--- src/rtl/axi_lite_master_if.sv ---
// Command/response port and AXI4-Lite channels seen by the single-outstanding AXI-Lite master.
// The master modport is the bridge itself; the slave modport is whatever sits on the other side.
interface axi_lite_master_if #(
  parameter int ADDR_WIDTH = 32,
  parameter int DATA_WIDTH = 32
);
  localparam int STRB_WIDTH = DATA_WIDTH / 8;

  logic                  cmd_valid;
  logic                  cmd_ready;
  logic                  cmd_write;
  logic [ADDR_WIDTH-1:0] cmd_addr;
  logic [DATA_WIDTH-1:0] cmd_wdata;
  logic [STRB_WIDTH-1:0] cmd_wstrb;

  logic                  rsp_valid;
  logic                  rsp_ready;
  logic                  rsp_write;
  logic [DATA_WIDTH-1:0] rsp_rdata;
  logic [1:0]            rsp_resp;
  logic                  rsp_timeout;

  logic                  AWvalid;
  logic [ADDR_WIDTH-1:0] AWaddr;
  logic                  AWready;
  logic                  Wvalid;
  logic [DATA_WIDTH-1:0] Wdata;
  logic [STRB_WIDTH-1:0] Wstrb;
  logic                  Wready;
  logic                  Bvalid;
  logic [1:0]            Bresp;
  logic                  Bready;
  logic                  ARvalid;
  logic [ADDR_WIDTH-1:0] ARaddr;
  logic                  ARready;
  logic                  Rvalid;
  logic [DATA_WIDTH-1:0] Rdata;
  logic [1:0]            Rresp;
  logic                  Rready;

  modport master (
    input  cmd_valid, cmd_write, cmd_addr, cmd_wdata, cmd_wstrb, rsp_ready,
           AWready, Wready, Bvalid, Bresp, ARready, Rvalid, Rdata, Rresp,
    output cmd_ready, rsp_valid, rsp_write, rsp_rdata, rsp_resp, rsp_timeout,
           AWvalid, AWaddr, Wvalid, Wdata, Wstrb, Bready, ARvalid, ARaddr, Rready
  );

  modport slave (
    output cmd_valid, cmd_write, cmd_addr, cmd_wdata, cmd_wstrb, rsp_ready,
           AWready, Wready, Bvalid, Bresp, ARready, Rvalid, Rdata, Rresp,
    input  cmd_ready, rsp_valid, rsp_write, rsp_rdata, rsp_resp, rsp_timeout,
           AWvalid, AWaddr, Wvalid, Wdata, Wstrb, Bready, ARvalid, ARaddr, Rready
  );
endinterface

--- src/rtl/axi_lite_master.sv ---
// Single-outstanding AXI4-Lite master: turns one command into one AXI transaction and one response.
// A stuck B/R channel produces a SLVERR-style timeout response while the ready stays up to drain the late beat.
module axi_lite_master #(
  parameter int ADDR_WIDTH = 32,
  parameter int DATA_WIDTH = 32,
  parameter int TIMEOUT    = 256
) (
  input logic               clk,
  input logic               rst,
  axi_lite_master_if.master bus
);
  localparam int STRB_WIDTH = DATA_WIDTH / 8;
  localparam int CNT_WIDTH  = (TIMEOUT > 1) ? $clog2(TIMEOUT) : 1;
  localparam logic [CNT_WIDTH-1:0] CNT_LAST = CNT_WIDTH'((TIMEOUT > 0) ? TIMEOUT - 1 : 0);
  localparam bit TIMEOUT_EN = (TIMEOUT > 0);

  typedef enum logic [2:0] {
    IDLE, WR_AW_W, WR_B, RD_AR, RD_R, RESP, DRAIN
  } state_e;

  state_e                state_q, state_d;
  logic [ADDR_WIDTH-1:0] addr_q, addr_d;
  logic [DATA_WIDTH-1:0] wdata_q, wdata_d;
  logic [STRB_WIDTH-1:0] wstrb_q, wstrb_d;
  logic                  aw_valid_q, aw_valid_d;
  logic                  w_valid_q, w_valid_d;
  logic                  aw_done_q, aw_done_d;
  logic                  w_done_q, w_done_d;
  logic                  b_ready_q, b_ready_d;
  logic                  ar_valid_q, ar_valid_d;
  logic                  r_ready_q, r_ready_d;
  logic                  pend_q, pend_d;
  logic [CNT_WIDTH-1:0]  cnt_q, cnt_d;
  logic                  rsp_valid_q, rsp_valid_d;
  logic                  rsp_write_q, rsp_write_d;
  logic [DATA_WIDTH-1:0] rsp_rdata_q, rsp_rdata_d;
  logic [1:0]            rsp_resp_q, rsp_resp_d;
  logic                  rsp_timeout_q, rsp_timeout_d;

  logic cmd_ready;
  logic expired;
  logic late_hs;

  // cmd_ready is the only combinational output; it is forced low while reset is asserted.
  assign cmd_ready = (state_q == IDLE) && rst;
  assign expired   = TIMEOUT_EN && (cnt_q == CNT_LAST);
  assign late_hs   = pend_q && ((b_ready_q && bus.Bvalid) || (r_ready_q && bus.Rvalid));

  always_comb begin
    state_d       = state_q;
    addr_d        = addr_q;
    wdata_d       = wdata_q;
    wstrb_d       = wstrb_q;
    aw_valid_d    = aw_valid_q;
    w_valid_d     = w_valid_q;
    aw_done_d     = aw_done_q;
    w_done_d      = w_done_q;
    b_ready_d     = b_ready_q;
    ar_valid_d    = ar_valid_q;
    r_ready_d     = r_ready_q;
    pend_d        = pend_q;
    cnt_d         = cnt_q;
    rsp_valid_d   = rsp_valid_q;
    rsp_write_d   = rsp_write_q;
    rsp_rdata_d   = rsp_rdata_q;
    rsp_resp_d    = rsp_resp_q;
    rsp_timeout_d = rsp_timeout_q;

    case (state_q)
      IDLE: begin
        if (bus.cmd_valid && cmd_ready) begin
          addr_d  = bus.cmd_addr;
          wdata_d = bus.cmd_wdata;
          wstrb_d = bus.cmd_wstrb;
          if (bus.cmd_write) begin
            aw_valid_d = 1'b1;
            w_valid_d  = 1'b1;
            aw_done_d  = 1'b0;
            w_done_d   = 1'b0;
            state_d    = WR_AW_W;
          end else begin
            ar_valid_d = 1'b1;
            state_d    = RD_AR;
          end
        end
      end

      // AW and W complete independently, in either order or together.
      WR_AW_W: begin
        if (aw_valid_q && bus.AWready) begin
          aw_valid_d = 1'b0;
          aw_done_d  = 1'b1;
        end
        if (w_valid_q && bus.Wready) begin
          w_valid_d = 1'b0;
          w_done_d  = 1'b1;
        end
        if (aw_done_d && w_done_d) begin
          b_ready_d = 1'b1;
          cnt_d     = '0;
          state_d   = WR_B;
        end
      end

      WR_B: begin
        if (b_ready_q && bus.Bvalid) begin
          b_ready_d     = 1'b0;
          rsp_valid_d   = 1'b1;
          rsp_write_d   = 1'b1;
          rsp_rdata_d   = '0;
          rsp_resp_d    = bus.Bresp;
          rsp_timeout_d = 1'b0;
          state_d       = RESP;
        end else if (expired) begin
          pend_d        = 1'b1;
          rsp_valid_d   = 1'b1;
          rsp_write_d   = 1'b1;
          rsp_rdata_d   = '0;
          rsp_resp_d    = 2'b10;
          rsp_timeout_d = 1'b1;
          state_d       = RESP;
        end else begin
          cnt_d = cnt_q + 1'b1;
        end
      end

      RD_AR: begin
        if (ar_valid_q && bus.ARready) begin
          ar_valid_d = 1'b0;
          r_ready_d  = 1'b1;
          cnt_d      = '0;
          state_d    = RD_R;
        end
      end

      RD_R: begin
        if (r_ready_q && bus.Rvalid) begin
          r_ready_d     = 1'b0;
          rsp_valid_d   = 1'b1;
          rsp_write_d   = 1'b0;
          rsp_rdata_d   = bus.Rdata;
          rsp_resp_d    = bus.Rresp;
          rsp_timeout_d = 1'b0;
          state_d       = RESP;
        end else if (expired) begin
          pend_d        = 1'b1;
          rsp_valid_d   = 1'b1;
          rsp_write_d   = 1'b0;
          rsp_rdata_d   = '0;
          rsp_resp_d    = 2'b10;
          rsp_timeout_d = 1'b1;
          state_d       = RESP;
        end else begin
          cnt_d = cnt_q + 1'b1;
        end
      end

      // A late beat arriving while the timeout response waits is swallowed here.
      RESP: begin
        if (late_hs) begin
          b_ready_d = 1'b0;
          r_ready_d = 1'b0;
          pend_d    = 1'b0;
        end
        if (bus.rsp_ready) begin
          rsp_valid_d = 1'b0;
          state_d     = pend_d ? DRAIN : IDLE;
        end
      end

      DRAIN: begin
        if (late_hs) begin
          b_ready_d = 1'b0;
          r_ready_d = 1'b0;
          pend_d    = 1'b0;
          state_d   = IDLE;
        end
      end

      default: state_d = IDLE;
    endcase
  end

  always_ff @(posedge clk or negedge rst) begin
    if (!rst) begin
      state_q       <= IDLE;
      addr_q        <= '0;
      wdata_q       <= '0;
      wstrb_q       <= '0;
      aw_valid_q    <= 1'b0;
      w_valid_q     <= 1'b0;
      aw_done_q     <= 1'b0;
      w_done_q      <= 1'b0;
      b_ready_q     <= 1'b0;
      ar_valid_q    <= 1'b0;
      r_ready_q     <= 1'b0;
      pend_q        <= 1'b0;
      cnt_q         <= '0;
      rsp_valid_q   <= 1'b0;
      rsp_write_q   <= 1'b0;
      rsp_rdata_q   <= '0;
      rsp_resp_q    <= 2'b00;
      rsp_timeout_q <= 1'b0;
    end else begin
      state_q       <= state_d;
      addr_q        <= addr_d;
      wdata_q       <= wdata_d;
      wstrb_q       <= wstrb_d;
      aw_valid_q    <= aw_valid_d;
      w_valid_q     <= w_valid_d;
      aw_done_q     <= aw_done_d;
      w_done_q      <= w_done_d;
      b_ready_q     <= b_ready_d;
      ar_valid_q    <= ar_valid_d;
      r_ready_q     <= r_ready_d;
      pend_q        <= pend_d;
      cnt_q         <= cnt_d;
      rsp_valid_q   <= rsp_valid_d;
      rsp_write_q   <= rsp_write_d;
      rsp_rdata_q   <= rsp_rdata_d;
      rsp_resp_q    <= rsp_resp_d;
      rsp_timeout_q <= rsp_timeout_d;
    end
  end

  assign bus.cmd_ready   = cmd_ready;
  assign bus.rsp_valid   = rsp_valid_q;
  assign bus.rsp_write   = rsp_write_q;
  assign bus.rsp_rdata   = rsp_rdata_q;
  assign bus.rsp_resp    = rsp_resp_q;
  assign bus.rsp_timeout = rsp_timeout_q;
  assign bus.AWvalid     = aw_valid_q;
  assign bus.AWaddr      = addr_q;
  assign bus.Wvalid      = w_valid_q;
  assign bus.Wdata       = wdata_q;
  assign bus.Wstrb       = wstrb_q;
  assign bus.Bready      = b_ready_q;
  assign bus.ARvalid     = ar_valid_q;
  assign bus.ARaddr      = addr_q;
  assign bus.Rready      = r_ready_q;
endmodule
--- src/flat_wrapper.sv ---
// flat-port wrapper written by rule: the top's interface ports become plain ports
module axi_lite_master_flat 
#(
  parameter int ADDR_WIDTH = 32,
  parameter int DATA_WIDTH = 32,
  parameter int TIMEOUT    = 256
)
  (clk, rst, bus_cmd_valid, bus_cmd_write, bus_cmd_addr, bus_cmd_wdata, bus_cmd_wstrb, bus_rsp_ready, bus_AWready, bus_Wready, bus_Bvalid, bus_Bresp, bus_ARready, bus_Rvalid, bus_Rdata, bus_Rresp, bus_cmd_ready, bus_rsp_valid, bus_rsp_write, bus_rsp_rdata, bus_rsp_resp, bus_rsp_timeout, bus_AWvalid, bus_AWaddr, bus_Wvalid, bus_Wdata, bus_Wstrb, bus_Bready, bus_ARvalid, bus_ARaddr, bus_Rready);
  axi_lite_master_if #(.ADDR_WIDTH(ADDR_WIDTH), .DATA_WIDTH(DATA_WIDTH)) bus_i ();
  input logic clk;
  input logic rst;
  input wire logic [$bits(bus_i.cmd_valid)-1:0] bus_cmd_valid;
  input wire logic [$bits(bus_i.cmd_write)-1:0] bus_cmd_write;
  input wire logic [$bits(bus_i.cmd_addr)-1:0] bus_cmd_addr;
  input wire logic [$bits(bus_i.cmd_wdata)-1:0] bus_cmd_wdata;
  input wire logic [$bits(bus_i.cmd_wstrb)-1:0] bus_cmd_wstrb;
  input wire logic [$bits(bus_i.rsp_ready)-1:0] bus_rsp_ready;
  input wire logic [$bits(bus_i.AWready)-1:0] bus_AWready;
  input wire logic [$bits(bus_i.Wready)-1:0] bus_Wready;
  input wire logic [$bits(bus_i.Bvalid)-1:0] bus_Bvalid;
  input wire logic [$bits(bus_i.Bresp)-1:0] bus_Bresp;
  input wire logic [$bits(bus_i.ARready)-1:0] bus_ARready;
  input wire logic [$bits(bus_i.Rvalid)-1:0] bus_Rvalid;
  input wire logic [$bits(bus_i.Rdata)-1:0] bus_Rdata;
  input wire logic [$bits(bus_i.Rresp)-1:0] bus_Rresp;
  output wire logic [$bits(bus_i.cmd_ready)-1:0] bus_cmd_ready;
  output wire logic [$bits(bus_i.rsp_valid)-1:0] bus_rsp_valid;
  output wire logic [$bits(bus_i.rsp_write)-1:0] bus_rsp_write;
  output wire logic [$bits(bus_i.rsp_rdata)-1:0] bus_rsp_rdata;
  output wire logic [$bits(bus_i.rsp_resp)-1:0] bus_rsp_resp;
  output wire logic [$bits(bus_i.rsp_timeout)-1:0] bus_rsp_timeout;
  output wire logic [$bits(bus_i.AWvalid)-1:0] bus_AWvalid;
  output wire logic [$bits(bus_i.AWaddr)-1:0] bus_AWaddr;
  output wire logic [$bits(bus_i.Wvalid)-1:0] bus_Wvalid;
  output wire logic [$bits(bus_i.Wdata)-1:0] bus_Wdata;
  output wire logic [$bits(bus_i.Wstrb)-1:0] bus_Wstrb;
  output wire logic [$bits(bus_i.Bready)-1:0] bus_Bready;
  output wire logic [$bits(bus_i.ARvalid)-1:0] bus_ARvalid;
  output wire logic [$bits(bus_i.ARaddr)-1:0] bus_ARaddr;
  output wire logic [$bits(bus_i.Rready)-1:0] bus_Rready;
  assign bus_i.cmd_valid = bus_cmd_valid;
  assign bus_i.cmd_write = bus_cmd_write;
  assign bus_i.cmd_addr = bus_cmd_addr;
  assign bus_i.cmd_wdata = bus_cmd_wdata;
  assign bus_i.cmd_wstrb = bus_cmd_wstrb;
  assign bus_i.rsp_ready = bus_rsp_ready;
  assign bus_i.AWready = bus_AWready;
  assign bus_i.Wready = bus_Wready;
  assign bus_i.Bvalid = bus_Bvalid;
  assign bus_i.Bresp = bus_Bresp;
  assign bus_i.ARready = bus_ARready;
  assign bus_i.Rvalid = bus_Rvalid;
  assign bus_i.Rdata = bus_Rdata;
  assign bus_i.Rresp = bus_Rresp;
  assign bus_cmd_ready = bus_i.cmd_ready;
  assign bus_rsp_valid = bus_i.rsp_valid;
  assign bus_rsp_write = bus_i.rsp_write;
  assign bus_rsp_rdata = bus_i.rsp_rdata;
  assign bus_rsp_resp = bus_i.rsp_resp;
  assign bus_rsp_timeout = bus_i.rsp_timeout;
  assign bus_AWvalid = bus_i.AWvalid;
  assign bus_AWaddr = bus_i.AWaddr;
  assign bus_Wvalid = bus_i.Wvalid;
  assign bus_Wdata = bus_i.Wdata;
  assign bus_Wstrb = bus_i.Wstrb;
  assign bus_Bready = bus_i.Bready;
  assign bus_ARvalid = bus_i.ARvalid;
  assign bus_ARaddr = bus_i.ARaddr;
  assign bus_Rready = bus_i.Rready;
  axi_lite_master #(.ADDR_WIDTH(ADDR_WIDTH), .DATA_WIDTH(DATA_WIDTH), .TIMEOUT(TIMEOUT)) u_core (.clk(clk), .rst(rst), .bus(bus_i));
endmodule
--- config.mk ---
export PLATFORM = ihp-sg13g2
export DESIGN_NAME = axi_lite_master_flat
export DESIGN_NICKNAME = d
export VERILOG_FILES = /design/src/rtl/axi_lite_master_if.sv /design/src/rtl/axi_lite_master.sv /design/src/flat_wrapper.sv
export SDC_FILE = /design/constraint.sdc
export NUM_CORES = 1
export LEC_CHECK = 0
export ABC_AREA = 1
export BUFFER_PORTS_ARGS = -buffer_cell sg13g2_buf_2
export CAP_MARGIN = 30
export CORE_MARGIN = 18
export CORE_UTILIZATION = 49
export CTS_CLUSTER_SIZE = 8
export DETAILED_ROUTE_END_ITERATION = 6
export MAX_ROUTING_LAYER = Metal4
export PLACE_DENSITY = 0.84
export SLEW_MARGIN = 25
export SYNTH_ARGS = -nofsm -noshare
export SYNTH_HDL_FRONTEND = slang
export SYNTH_SLANG_ARGS = --single-unit
--- constraint.sdc ---
create_clock -name clk -period 1.6 [get_ports clk]
set_input_delay 0.08 -clock clk [delete_from_list [all_inputs] [get_ports clk]]
set_output_delay 0.08 -clock clk [all_outputs]
set_load 0.1 [all_outputs]
==> results of run 1 <==
==> Yosys cell counts, types with 2 or more instances <==
library cell	instances	area [sq um]
sg13g2_a21oi_1	13	118
sg13g2_a22oi_1	4	43.4
sg13g2_and2_1	2	18.1
sg13g2_buf_1	40	290
sg13g2_buf_16	3	136
sg13g2_buf_2	5	45.4
sg13g2_buf_4	2	29.0
sg13g2_dfrbpq_1	124	6070
sg13g2_inv_1	62	337
sg13g2_inv_2	2	14.5
sg13g2_mux2_1	68	1230
sg13g2_nand2_1	80	581
sg13g2_nand2_2	4	43.5
sg13g2_nand3_1	14	127
sg13g2_nor2_1	22	160
sg13g2_nor2_2	6	65.3
sg13g2_nor2b_1	2	18.1
sg13g2_nor3_1	15	136
sg13g2_o21ai_1	40	363
==> path summary, 6_finish.rpt <==
| check | start | end | slack [ns] | cells past startpoint |
|---|---|---|---|---|
| setup reg to reg | u_core.state_q[0] | u_core.bus.rsp_rdata[23] | 0.13 | 6 |
| setup / recovery | u_core.state_q[0] | u_core.bus.rsp_rdata[23] | 0.13 | 6 |
| max in group asynchronous | rst | u_core.bus.rsp_rdata[4] | 0.49 | 5 |
| min in group asynchronous | rst | u_core.bus.rsp_rdata[28] | 0.34 | 2 |
| hold / removal | bus_cmd_valid | u_core.bus.ARaddr[19] | 0.03 | 3 |
| hold reg to reg | u_core.bus.rsp_rdata[6] | u_core.bus.rsp_rdata[6] | 0.29 | 2 |
==> per-layer routing <==
metal | up-vias | track usage
Metal5 | - | -
Metal4 | 0 | 0.0105
Metal2 | 2514 | 0.329
Metal3 | 196 | 0.173
Metal1 | 2584 | -
==> cells in the final DEF (no fill, tap or decap), types with 2 or more instances in the layout <==
cell type             Yosys  routed
sg13g2_a22oi_1            4       4
sg13g2_mux2_1            68      68
sg13g2_inv_1             62      65
sg13g2_and2_1             2       2
sg13g2_inv_2              2       3
sg13g2_dfrbpq_1         124     122
sg13g2_nand2_2            4       5
sg13g2_buf_8              1      35
sg13g2_nor2b_1            2       2
sg13g2_dlygate4sd3_1      0     108
sg13g2_nor2_2             6       6
sg13g2_buf_16             3      16
sg13g2_nand3_1           14      14
sg13g2_nor3_1            15      14
sg13g2_nor2_1            22      22
sg13g2_o21ai_1           40      40
sg13g2_buf_2              5     260
sg13g2_a21oi_1           13      13
sg13g2_buf_1             40      46
sg13g2_nand2_1           80      79
sg13g2_dfrbpq_2           0       2
sg13g2_nor3_2             1       2
==> per-stage QoR <==
step                area (sq um)  instances  utilization  hold WS [ns]  setup WS (ns)
floorplan                   9960        517            -         0.177         0.0767
global placement           12100        769        0.611         0.245          0.245
detailed placement         12100        769        0.611         0.245          0.129
CTS                        15400        930        0.777        0.0906         0.0962
global route               15500        936        0.780        0.0193        0.00293
finish                     15500        936        0.780        0.0278          0.129
==> power breakdown <==
part	switching [W]	total, W	internal, W
clock network	0.00120	0.00417	0.00296
registers	0.0000310	0.00415	0.00412
logic	0.000478	0.000773	0.000295
==> tightest hold or removal path, delay by kind of cell <==
family                 cells  cell delay, ns
buffers and inverters      1            0.06
multiplexers               1            0.11
AND/OR/NAND/NOR            1            0.08
==> flip-flops by register name, indices dropped and copies added, names as in the netlist, 2 cells and up <==
name and count:
u_core.bus.rsp_resp 2, u_core.bus.Wstrb 4, u_core.bus.rsp_rdata 32, u_core.bus.ARaddr 32
u_core.bus.Wdata 32, u_core.state_q 3, u_core.cnt_q 8
==> area by class of cell <==
cell class / instances / area (sq um)
multi-input cells: 277 / 3000
repair buffers: 417 / 4520
flip-flops and latches: 124 / 6080
clock inverters: 4 / 21.8
clock buffers: 49 / 1500
fillers: 667 / 4370
inverters: 65 / 372
==> what timing repair did <==
action	in CTS	in global routing
hold endpoints to repair	109	0
gates resized for setup	0	5
endpoints found under the setup margin	0	23
setup buffers	0	6
hold buffers	108	0
==> cell families (layout without fill, tap and decap cells) <==
| group | after synthesis | after routing | share of synthesized area |
|---|---|---|---|
| and+or+nand+nor | 151 | 151 | 0.123 |
| DFF | 124 | 124 | 0.610 |
| muxes | 68 | 68 | 0.124 |
| xor gates and xnor gates | 1 | 1 | 0.00146 |
| buffers and inverters | 116 | 535 | 0.0898 |
| AOI/OAI and AO/OA | 57 | 57 | 0.0526 |
==> metrics.txt, run 1 <==
ratio of final minimum period to clock period 0.920; Metal2 routed wirelength after detailed routing 16.2 mm; IR Drop Worst-Case VDD 16100 uV; share of post-route cells with drive strength above 1 0.354; CP delay by family, top simple AND/OR/NAND/NOR gates; number of max-slew violations in the final report 0; highest cell delay on the worst timing path 0.36 ns; H-Tree Depth 5; path type of the worst min-delay path input port to flip-flop; Post-Route WL 29.7 mm; worst-case clock skew 0.0158 ns; arrival time of data at the critical path endpoint 1.69 ns; area of the die 0.0319 sq mm; list of cells traversed by the critical path nor2_2, nand2_2, nor2_1, buf_1, nand2_1, o21ai_1; drt wl/cell 31.7 um; global-route total usage across every layer 0.171; DR iter-0 viols 363; kind of end point of the critical path flip-flop; Tightest Pin Transition 0.414 ns; type of element launching the critical path flip-flop; placed wire-length estimate 18.6 mm; number of remaining DRC errors 0; pin count of the biggest net entering global routing 17; Hold Violations, Final 0; Metal3 wirelength from detailed routing 12.0 mm; Horiz. Die Dim 179 um; Data required, critical path 1.81 ns; # diodes 0; sequential area share after synthesis 0.610; wire length of the first global-routing pass 43.5 mm; Post-Synthesis Net Count 631; number of unique standard cell types used by synthesis 28; flip-flop cell with the highest count after synthesis sg13g2_dfrbpq_1; Final ANT Viol Nets 0; initial antenna violation count 0; netlist area before placement 0.00996 sq mm; number of buffers added on ports 256; upper clock frequency limit 680 MHz; count of state elements after synthesis 124; outcome finished with violations; first-pass detailed-route iteration total 4; Root Buffer sg13g2_buf_8; final count of negative-setup-slack endpoints 0; routed vias 5294; CTS sink cnt 124; die boundary height 179 um; number of buffer and inverter instances along the worst setup path 1; failing checks max-fanout violations; standby leakage power 457 nW; final critical-path required period 1.47 ns; via-per-instance ratio 5.66; critical path start-end classification flip-flop to flip-flop; synthesized instance count 517; FP Rows 37; Final Total Pwr 0.00909 W; unrepaired setup endpoints after global routing false; latest clock arrival within the worst-skew pair 0.37 ns; number of global-route vias before repair 5586; initial core utilization 0.501; number of top-level design ports 257; total negative slack for setup checks 0 ns; number of buffers between clock root and the deepest sink 3; power per cell area 587 mW/mm^2; tapcell count 0; Floorplan Core Area 0.0199 sq mm; Highest Signal Layer Metal4; cell with the biggest individual delay on the critical path sg13g2_nor2_1; total CTS buffers 49; total of max-cap violations 0; weighted congestion at the end of routability-driven global placement 0.721; leftover overflow at the end of global routing 0; maximum fanout along the worst path 8; Rel. slew slack 0.835; number of max-fanout violations in the final report 1; TritonCTS clock tree done; average instance area after synthesis 19.3 sq um; clock-pin transition on the worst setup and hold timing paths 0.02 ns; # nets final 1048; Metal4 wirelength from detailed routing 1.44 mm; area growth from synthesis to layout 55.6%; Synthesis Warnings 1
Power figures use the tool's default switching activity.
==> inputs of run 2 (changes only) <==
Settings changed: PLACE_DENSITY 0.84 to 0.82.
==> run 2 against run 1 <==
Compared with the run above: the run still ends with max-fanout violations unresolved; combinational power hardly changed; critical endpoint is now u_core.bus.ARaddr[27]; clock skew is 0.0037 ns lower; first-iteration DRC count is 12% higher; highest routed layer unchanged.
==> metrics.txt, run 2 (synthesis gave the netlist of run 1 again) <==
total setup buffers inserted after CTS 0 (unchanged); routed vias 5389 (+1.8%); wire length of the first global-routing pass 43.5 mm (-0.15%); FP Rows 37 (unchanged); drt wl/cell 32.3 um (+2.0%); list of cells traversed by the critical path inv_1, nand2_2, nor2_2, nand2_1, buf_1, buf_1, mux2_1; Critical Path Start u_core.state_q[2]; number of buffers between clock root and the deepest sink 3 (unchanged); dpl ws 0.132 ns (+0.00371 ns); type of element launching the critical path flip-flop; Floorplan Core Area 0.0199 sq mm (unchanged); IR Drop Worst-Case VDD 17500 uV (+8.8%); CTS sink cnt 124 (unchanged); via-per-instance ratio 5.80 (+2.6%); latest clock arrival within the worst-skew pair 0.37 ns (about the same); switch share 0.191 (+0.00277); failing checks max-fanout violations; kind of end point of the critical path flip-flop; global-route total usage across every layer 0.171 (+0.000303); power per cell area 592 mW/mm^2 (+0.98%); TritonCTS clock tree done; highest cell delay on the worst timing path 0.27 ns (-0.09 ns); Min-Delay Path Depth 4 (+1); Final ANT Viol Nets 0 (unchanged); Post-Route WL 30.0 mm (+1.2%); number of max-fanout violations in the final report 1 (unchanged); number of buffers added on ports 256 (unchanged); Metal4 wirelength from detailed routing 1.83 mm (+28%); initial antenna violation count 0 (unchanged); upper clock frequency limit 693 MHz (+2.0%); unrepaired setup endpoints after global routing false; R2R depth 7 (+1); Data required, critical path 1.84 ns (+0.03 ns); startpoint of the most critical register-to-register path u_core.state_q[2]; number of global-route vias before repair 5531 (-0.98%); total of max-cap violations 0 (unchanged); number of max-slew violations in the final report 0 (unchanged); arrival time of data at the critical path endpoint 1.68 ns (about the same); tapcell count 0 (unchanged); end of the critical path u_core.bus.ARaddr[27]; area of the die 0.0319 sq mm (unchanged); most common cell type on the critical path sg13g2_buf_1; die boundary height 179 um (unchanged); end of the worst register-to-register path u_core.bus.ARaddr[27]; final count of negative-setup-slack endpoints 0 (unchanged); worst hold-check slack 0.0370 ns (+0.00924 ns); Rel. slew slack 0.869 (+0.0342); H-Tree Depth 5 (unchanged); standby leakage power 458 nW (+0.10%); clock-pin transition on the worst setup and hold timing paths 0.02 ns (about the same); maximum fanout along the worst path 8 (unchanged); total CTS buffers 49 (unchanged); placed wire-length estimate 18.6 mm (about the same); # diodes 0 (unchanged); Metal2 routed wirelength after detailed routing 16.1 mm (-0.36%); post-route worst setup slack 0.158 ns (+0.0292 ns); flop-to-flop setup slack 0.16 ns (+0.03 ns); number of top-level design ports 257 (unchanged); net switching component of the power 0.00174 W (+1.8%); weighted congestion at the end of routability-driven global placement 0.744 (+3.2%); share of post-route cells with drive strength above 1 0.348 (-0.00595); final critical-path required period 1.44 ns (-0.0292 ns); Root Buffer sg13g2_buf_8; share of total power in sequential cells 0.455 (about the same); area growth from synthesis to layout 54.5%; cell with the biggest individual delay on the critical path sg13g2_dfrbpq_1; worst-case clock skew 0.0121 ns (-0.00369 ns); relative contribution of the clock network to total power 0.460 (about the same); initial core utilization 0.501 (unchanged); # nets final 1041 (-0.67%); number of remaining DRC errors 0 (unchanged); Tightest Pin Transition 0.328 ns (-0.0858 ns); DR iter-0 viols 405 (+12%); commonest non-fill, non-tap cell in the layout sg13g2_buf_2; pin count of the biggest net entering global routing 17 (unchanged); Horiz. Die Dim 179 um (unchanged); leftover overflow at the end of global routing 0 (unchanged); top library cells by usage in the layout, fill and taps aside sg13g2_buf_2 (258), sg13g2_dfrbpq_1 (123), sg13g2_dlygate4sd3_1 (107); path type of the worst min-delay path input port to flip-flop; outcome finished with violations; Hold Violations, Final 0 (unchanged); first-pass detailed-route iteration total 5 (+1); critical path start-end classification flip-flop to flip-flop; Metal3 wirelength from detailed routing 12.1 mm (+0.16%); Power Internal 0.00737 W (about the same); total negative slack for setup checks 0 ns (unchanged); ratio of final minimum period to clock period 0.901 (-0.0182); share of power burned in combinational logic 0.085 (about the same)
==> run 2: changes by cell type in the layout (fill, tap and decap cells not counted), sizes merged <==
cell | before | now
buf | 358 | 352
dlygate4sd3 | 108 | 107
==> run 2: worst min-delay path by stage <==
stage	slack, ns	endpoint	startpoint
floorplan	0.18	u_core.aw_done_q	rst
global placement	0.24	u_core.bus.rsp_rdata[30]	bus_Rdata[30]
detailed placement	0.25	u_core.bus.rsp_rdata[18]	bus_Rdata[18]
CTS	0.0009	u_core.bus.Wvalid	bus_Wready
global route	0.02	u_core.bus.Wvalid	bus_Wready
finish	0.04	u_core.bus.Wvalid	bus_Wready
==> run 2: worst max-delay path: cells and delay by family, from the launching register on <==
kind	cells	cell delay [ns]
mux	1	0.24
flops	1	0.27
simple gates	3	0.18
buf+inv	3	0.62
==> run 2: per-layer routing <==
layer | part of all wire | vias up | GRT usage
Metal5 | 0 | - | -
Metal1 | - | 2579 | -
Metal2 | 0.54 | 2578 | 0.327
Metal4 | 0.061 | 0 | 0.0157
Metal3 | 0.40 | 232 | 0.171
==> run 2: power by group through the flow <==
stage               combinational (W)  sequential [W]  clock (W)
floorplan                    0.000154         0.00439          0
global placement             0.000581         0.00417          0
detailed placement           0.000587         0.00417          0
CTS                          0.000757         0.00414    0.00417
global route                 0.000798         0.00415    0.00437
finish                       0.000772         0.00415    0.00420
==> run 2: stage by stage <==
step / area, sq um / utilization / instances / power, W
after floorplan: 9960 / - / 517 / 0.00454
after detailed placement: 12100 / 0.610 / 769 / 0.00476
after CTS: 15400 / 0.775 / 929 / 0.00907
after global routing: 15400 / 0.775 / 929 / 0.00932
final: 15400 / 0.775 / 929 / 0.00912
after global placement: 12100 / 0.610 / 769 / 0.00475
==> run 2: repair_timing <==
item                                    CTS  global route
endpoints found under the setup margin    0            19
endpoints found under the hold margin   108             0
resized for setup                         0             1
hold buffers                            107             0
==> run 2: cell type report <==
| type | count | area (sq um) |
|---|---|---|
| clock buffers | 49 | 1500 |
| clock inverters | 4 | 21.8 |
| fillers | 697 | 4470 |
| inverters | 65 | 370 |
| multi-input cells | 277 | 2990 |
| flip-flops and latches | 124 | 6080 |
| repair buffers | 410 | 4430 |
